--- src/rtl/spi_xfer_ctrl.sv ---
// spi_xfer_ctrl: byte-stream front end that sequences one SPI master byte window per queued TX byte
//
// Ports:
//   clk, rst_n        clock, asynchronous active-low reset
//   s_valid/s_data    TX byte stream in; s_ready is TX FIFO not full
//   m_valid/m_data    RX byte stream out (head of RX store); m_ready pops
//   spi_en, tx_data   to the SPI master: byte window enable and byte being sent
//   rx_data           from the SPI master: last received byte
//   busy              FSM not in IDLE
//
// Configuration macro SPI_XFER_RX_FIFO_EN: when defined the RX store is a RX_DEPTH-entry FIFO,
// otherwise it is a single holding register with a valid flag.
module spi_xfer_ctrl #(
    parameter int TX_DEPTH    = 4,
    parameter int RX_DEPTH    = 4,
    parameter int BYTE_CYCLES = 20,
    parameter int GAP_CYCLES  = 4
) (
    input  logic       clk,
    input  logic       rst_n,
    input  logic       s_valid,
    input  logic [7:0] s_data,
    output logic       s_ready,
    output logic       m_valid,
    output logic [7:0] m_data,
    input  logic       m_ready,
    output logic       spi_en,
    output logic [7:0] tx_data,
    input  logic [7:0] rx_data,
    output logic       busy
);
    localparam int TAW = $clog2(TX_DEPTH);
    localparam int CW  = $clog2(BYTE_CYCLES > GAP_CYCLES ? BYTE_CYCLES : GAP_CYCLES) + 1;

    typedef enum logic [2:0] {IDLE, LOAD, RUN, GAP, CAPTURE} state_t;

    state_t        state_q;
    logic [CW-1:0] cnt_q;
    logic          spi_en_q;
    logic [7:0]    tx_data_q;

    logic [7:0]    tx_mem_q [TX_DEPTH];
    logic [TAW:0]  tx_wp_q, tx_rp_q;
    logic          tx_empty, tx_full, tx_push, tx_pop;
    logic [7:0]    tx_head;

    logic          rx_wr, rx_pop, rx_full, rx_full_after;

    // Wrap bit distinguishes full from empty when the index bits match.
    assign tx_empty = tx_wp_q == tx_rp_q;
    assign tx_full  = (tx_wp_q[TAW] != tx_rp_q[TAW]) && (tx_wp_q[TAW-1:0] == tx_rp_q[TAW-1:0]);
    assign tx_push  = s_valid && !tx_full;
    // LOAD is only entered with the TX FIFO non-empty, so this pop is always safe.
    assign tx_pop   = state_q == LOAD;
    assign tx_head  = tx_mem_q[tx_rp_q[TAW-1:0]];

    always_ff @(posedge clk) begin
        if (tx_push)
            tx_mem_q[tx_wp_q[TAW-1:0]] <= s_data;
    end

    always_ff @(posedge clk or negedge rst_n) begin
        if (!rst_n) begin
            tx_wp_q <= '0;
            tx_rp_q <= '0;
        end else begin
            if (tx_push)
                tx_wp_q <= tx_wp_q + (TAW+1)'(1);
            if (tx_pop)
                tx_rp_q <= tx_rp_q + (TAW+1)'(1);
        end
    end

    assign rx_wr  = state_q == CAPTURE;
    assign rx_pop = m_valid && m_ready;

`ifdef SPI_XFER_RX_FIFO_EN
    localparam int RAW = $clog2(RX_DEPTH);

    logic [7:0]   rx_mem_q [RX_DEPTH];
    logic [RAW:0] rx_wp_q, rx_rp_q, rx_cnt;

    // Occupancy never exceeds RX_DEPTH, so the top bit is set only when full.
    assign rx_cnt        = rx_wp_q - rx_rp_q;
    assign rx_full       = rx_cnt[RAW];
    // A slot was reserved before LOAD, so after this write the store is full only if it
    // held RX_DEPTH-1 entries and nothing is popped in the same cycle.
    assign rx_full_after = (rx_cnt == (RAW+1)'(RX_DEPTH - 1)) && !rx_pop;
    assign m_valid       = rx_wp_q != rx_rp_q;
    assign m_data        = rx_mem_q[rx_rp_q[RAW-1:0]];

    always_ff @(posedge clk or negedge rst_n) begin
        if (!rst_n) begin
            rx_wp_q <= '0;
            rx_rp_q <= '0;
            for (int i = 0; i < RX_DEPTH; i++)
                rx_mem_q[i] <= '0;
        end else begin
            if (rx_wr) begin
                rx_mem_q[rx_wp_q[RAW-1:0]] <= rx_data;
                rx_wp_q <= rx_wp_q + (RAW+1)'(1);
            end
            if (rx_pop)
                rx_rp_q <= rx_rp_q + (RAW+1)'(1);
        end
    end
`else
    logic       rx_v_q;
    logic [7:0] rx_q;

    assign rx_full       = rx_v_q;
    // A single slot is always occupied right after a capture.
    assign rx_full_after = 1'b1;
    assign m_valid       = rx_v_q;
    assign m_data        = rx_q;

    always_ff @(posedge clk or negedge rst_n) begin
        if (!rst_n) begin
            rx_v_q <= 1'b0;
            rx_q   <= '0;
        end else begin
            if (rx_wr)
                rx_q <= rx_data;
            rx_v_q <= rx_wr || (rx_v_q && !rx_pop);
        end
    end
`endif

    always_ff @(posedge clk or negedge rst_n) begin
        if (!rst_n) begin
            state_q   <= IDLE;
            cnt_q     <= '0;
            spi_en_q  <= 1'b0;
            tx_data_q <= '0;
        end else begin
            case (state_q)
                IDLE: begin
                    // Start only when the RX slot for this byte is guaranteed.
                    if (!tx_empty && !rx_full)
                        state_q <= LOAD;
                end
                LOAD: begin
                    tx_data_q <= tx_head;
                    cnt_q     <= '0;
                    spi_en_q  <= 1'b1;
                    state_q   <= RUN;
                end
                RUN: begin
                    if (cnt_q == CW'(BYTE_CYCLES - 1)) begin
                        spi_en_q <= 1'b0;
                        cnt_q    <= '0;
                        state_q  <= GAP;
                    end else begin
                        cnt_q <= cnt_q + CW'(1);
                    end
                end
                GAP: begin
                    if (cnt_q == CW'(GAP_CYCLES - 1)) begin
                        cnt_q   <= '0;
                        state_q <= CAPTURE;
                    end else begin
                        cnt_q <= cnt_q + CW'(1);
                    end
                end
                CAPTURE: state_q <= (!tx_empty && !rx_full_after) ? LOAD : IDLE;
                default: state_q <= IDLE;
            endcase
        end
    end

    assign s_ready = !tx_full;
    assign spi_en  = spi_en_q;
    assign tx_data = tx_data_q;
    assign busy    = state_q != IDLE;
endmodule

--- config.mk ---
export PLATFORM = ihp-sg13g2
export DESIGN_NAME = spi_xfer_ctrl
export DESIGN_NICKNAME = d
export VERILOG_FILES = /design/src/rtl/spi_xfer_ctrl.sv
export SDC_FILE = /design/constraint.sdc
export NUM_CORES = 1
export LEC_CHECK = 0
export ABC_AREA = 1
export ABC_CLOCK_PERIOD_IN_PS = 1000
export BUFFER_PORTS_ARGS = -buffer_cell sg13g2_buf_2
export CAP_MARGIN = 20
export CORE_AREA = 20 20 154 157
export DETAILED_ROUTE_END_ITERATION = 7
export DIE_AREA = 0 0 174 177
export PLACE_DENSITY = 0.58
export SYNTH_ARGS = -nofsm -noshare
export SYNTH_HDL_FRONTEND = slang
export SYNTH_SLANG_ARGS = --single-unit
export TNS_END_PERCENT = 10
--- constraint.sdc ---
create_clock -name clk -period 1 [get_ports clk]
set_input_delay 0.05 -clock clk [delete_from_list [all_inputs] [get_ports clk]]
set_output_delay 0.05 -clock clk [all_outputs]
set_load 0.01 [all_outputs]
==> qor.yml <==
final_design_area_excluding_fillers_mm2: 0.00740
floorplan.tapcells: 0
synth.most_common_cell: "sg13g2_nand2_1"
synth_cells: 321
synthDistinctLibCells: 24
timing_worst_setup_path_type: "reg -> out"
detailedRoute.firstIterationViolations: 101
reg2reg_slack_ns: -0.02
max_cap_viol_count: 0
swShare_pct: 27.5
worst_r2r_path_depth: 8
stdcell_count: 480
num_antenna_cells: 0
report.final.hold_viol_count: 0
ys_top_cells_by_area: "sg13g2_dfrbpq_1 (58%), sg13g2_nand2_1 (9.2%), sg13g2_nand3_1 (5.3%), sg13g2_inv_1 (4.1%), sg13g2_o21ai_1 (3.8%)"
postSynth.topFlopCell: "sg13g2_dfrbpq_1"
grt_first_pass_wirelength_mm: 17.3
timing.hold.worst_path_depth: 4
comb_power_share_pct: 32.8
crit_family: "buffers and inverters"
cts-root-to-sink-buffers: 2
dp_hpwl_mm: 7.97
routed_wl_per_cell_um: 22.7
synth.avg_cell_area_um2: 17.0
timing.max_slew.rel_slack_pct: 90.5
min_delay_worst_endpoint: "tx_wp_q[0]$_DFFE_PN0P_"
clockPowerShare_pct: 17.7
grt_use_total_pct: 5.03
timing.critical_path.cells: "xor2_1 > nand3_1 > buf_1 > buf_1 > buf_2"
failed_checks: "fanout limit, setup timing"
die_w_um: 174
die_area_mm2: 0.0308
post-route-drc-count: 0
layout-drive-gt1-share_pct: 23.5
multiInputGateArea_mm2: 0.00199
rsz_0062_raised_after_global_routing: "true"
numClockSinks: 65
max_freq_ghz: 0.981
grt_remaining_overflow: 0
dp_cells: 424
outcome: "finished, violations left"
ctsRootBufferMaster: "sg13g2_buf_4"
port_buffers: 39
crit_path_top_delay_cell: "sg13g2_dfrbpq_1"
critPathMaxStageDelay_ns: 0.19
mappedNetlistArea_mm2: 0.00545
layout_worst_path_cycle_share_pct: 102
placeableCoreArea_mm2: 0.0177
power.net_switching_w: 0.00316
die-height_um: 177
antenna_found_initial: 0
critical_path_required_ns: 0.95
layout_setup_ws_ns: -0.0190
hold_start: "s_valid"
slew_violations: 0
number_of_max_fanout_violations_in_the_final_report: 1
grt_pass1_vias: 2690
synth_comb_area_leader: "simple AND/OR/NAND/NOR gates"
cpMostUsedCell: "sg13g2_buf_1"
simple_gate_share_of_the_synthesized_area_pct: 21.1
path_buf_inv: 3
min_delay_path_class: "in -> reg"
synthXorXnorAreaFrac_pct: 2.40
synth_warnings: 1
detail_route.first_pass.iterations: 5
globalplace.congestion: 0.576
critical_path.reg2reg.startpoint: "tx_rp_q[2]$_DFFE_PN0P_"
final_nets: 487
pwr-share-seq_pct: 49.5
total_of_flip_flops_plus_latches_after_synthesis: 65
critPathLaunchType: "register"
top_level_ports: 40
vdd_ir_drop_max_uv: 40200
power_density_mw_per_mm2: 1550
setup-violations-final: 5
worst-endpoint-arrival_ns: 0.97
area.sequential_mm2: 0.00319
area_delta_synth_final_pct: 35.7
muxShareOfSynthArea_pct: 3.00
htreeDepth: 4
start_util_pct: 30.9
num_vias: 2525
cell_internal_power_w: 0.00833
fillerInstances: 1079
path_clk_slew_ns: 0.03
drt-vias-per-instance: 5.26
worst_skew_pair.late_latency_ns: 0.33
critical_path.reg2reg.endpoint: "tx_mem_q[2][1]$_DFFE_PP_"
worst_clock_skew_ns: 0.00335
worstPathMaxFanout: 2
final_core_util_pct: 41.9
wirelength_mm: 10.9
worstMarginPinSlew_ns: 0.239
cts_tree: "built"
synth.top_cell.area_share_pct: 58.4
num_rows: 35
p_leak_nw: 691
library_cell_occupying_the_most_area_in_the_post_synthesis_netlist: "sg13g2_dfrbpq_1"
largest_net_degree_at_the_start_of_global_routing: 17
endpoint_kind: "output pin"
post_synthesis_compound_gate_area_fraction_pct: 8.35
cts_inserted_buffers: 17
synth.top_cells.by_count: "sg13g2_nand2_1 (69), sg13g2_dfrbpq_1 (65), sg13g2_inv_1 (41), sg13g2_nand3_1 (32), sg13g2_o21ai_1 (23)"
placedInstanceArea_mm2: 0.00636
fin_crit_ns: 1.02
ys_seq_area_share_pct: 58.4
postRouteAntennaNets: 0
power groups by stage:
stage	clock network (W)	registers, W	logic [W]
6_report	0.00203	0.00569	0.00377
5_1_grt	0.00220	0.00578	0.00423
4_1_cts	0.00207	0.00566	0.00352
3_5_place_dp	0	0.00569	0.00338
3_3_place_gp	0	0.00568	0.00333
2_1_floorplan	0	0.00567	0.00201
registers in the layout (all words and copies together) (netlist names):
signal,flops
spi_en,1
tx_wp_q,3
tx_mem_q,32
state_q,3
m_data,8
tx_data,8
cnt_q,6
m_valid,1
tx_rp_q,3
timing repair:
action / in CTS / in global routing
hold buffers: 18 / 0
hold endpoints to repair: 43 / 0
pin swaps: 1 / 5
setup buffers: 1 / 5
gates resized for setup: 9 / 31
endpoints found under the setup margin: 30 / 48
final cells by class:
class | count | area share (%)
Sequential cell | 65 | 43.2
Tie cell | 32 | 3.14
Clock buffer | 17 | 5.30
Inverter | 41 | 3.02
Clock inverter | 15 | 1.10
Multi-Input combinational cell | 203 | 26.9
Timing Repair Buffer | 107 | 17.4
placed cells by master, fill, tap and decap left out, types with 2 or more instances in the layout:
cell                   n
sg13g2_inv_1          56
sg13g2_nand4_1         2
sg13g2_buf_8          23
sg13g2_tiehi          32
sg13g2_nor2_1         12
sg13g2_nor2_2          4
sg13g2_buf_1          26
sg13g2_nand3_1        32
sg13g2_xnor2_1         7
sg13g2_nand2b_1       16
sg13g2_nand3b_1        2
sg13g2_nand2_2        23
sg13g2_dfrbpq_2        5
sg13g2_mux2_1          9
sg13g2_a22oi_1        10
sg13g2_dlygate4sd3_1  18
sg13g2_dfrbpq_1       60
sg13g2_o21ai_1        23
sg13g2_a221oi_1        7
sg13g2_buf_2          49
sg13g2_a21oi_1         4
sg13g2_buf_4           5
sg13g2_nand2_1        47
sg13g2_xor2_1          2
sg13g2_buf_16          3
through the flow:
| step | hold slack, ns | total power [W] | TNS, ns | setup WS (ns) |
|---|---|---|---|---|
| floorplan | 0.124 | 0.00768 | -0.0253 | -0.0157 |
| global placement | 0.192 | 0.00900 | -0.971 | -0.0867 |
| detailed placement | 0.186 | 0.00907 | -1.54 | -0.108 |
| CTS | 0.0272 | 0.0113 | -0.875 | -0.129 |
| global route | 0.0392 | 0.0122 | -1.85 | -0.105 |
| finish | 0.0422 | 0.0115 | -0.0719 | -0.0190 |
metal layers:
layer	wire length [um]	vias to the layer above	GRT usage [%]	part of all wire [%]
Metal5	0	-	0	0
Metal1	-	1380	-	-
Metal2	5770	1109	12.2	53
Metal4	232	0	0	2.1
Metal3	4920	36	8.35	45
worst register-to-register path, delay by kind of cell (launching register included):
| family | cells | stage delay, ns |
|---|---|---|
| xor+xnor | 1 | 0.11 |
| simple gates | 4 | 0.30 |
| buf+inv | 3 | 0.31 |
| flops | 1 | 0.18 |
how the worst max path moves through the flow:
stage / start / to / slack, ns / cells after the start
after floorplan: tx_wp_q[0]$_DFFE_PN0P_ / tx_mem_q[1][7]$_DFFE_PP_ / -0.02 / 7
after global placement: tx_rp_q[2]$_DFFE_PN0P_ / tx_mem_q[0][3]$_DFFE_PP_ / -0.09 / 5
after detailed placement: tx_rp_q[2]$_DFFE_PN0P_ / tx_mem_q[0][7]$_DFFE_PP_ / -0.11 / 5
after CTS: tx_wp_q[2]$_DFFE_PN0P_ / s_ready / -0.13 / 4
after global routing: tx_wp_q[2]$_DFFE_PN0P_ / tx_mem_q[3][3]$_DFFE_PP_ / -0.10 / 8
final: tx_wp_q[2]$_DFFE_PN0P_ / s_ready / -0.02 / 5
cells by family (layout without fill, tap and decap cells):
kind of cell	after synthesis	count (layout)
xor gates and xnor gates	9	9
DFF	65	65
muxes	9	9
AOI/OAI and AO/OA	44	44
other	1	32
and+or+nand+nor	141	141
buffers and inverters	52	180
Note: power is estimated with default switching activity, not from simulation.
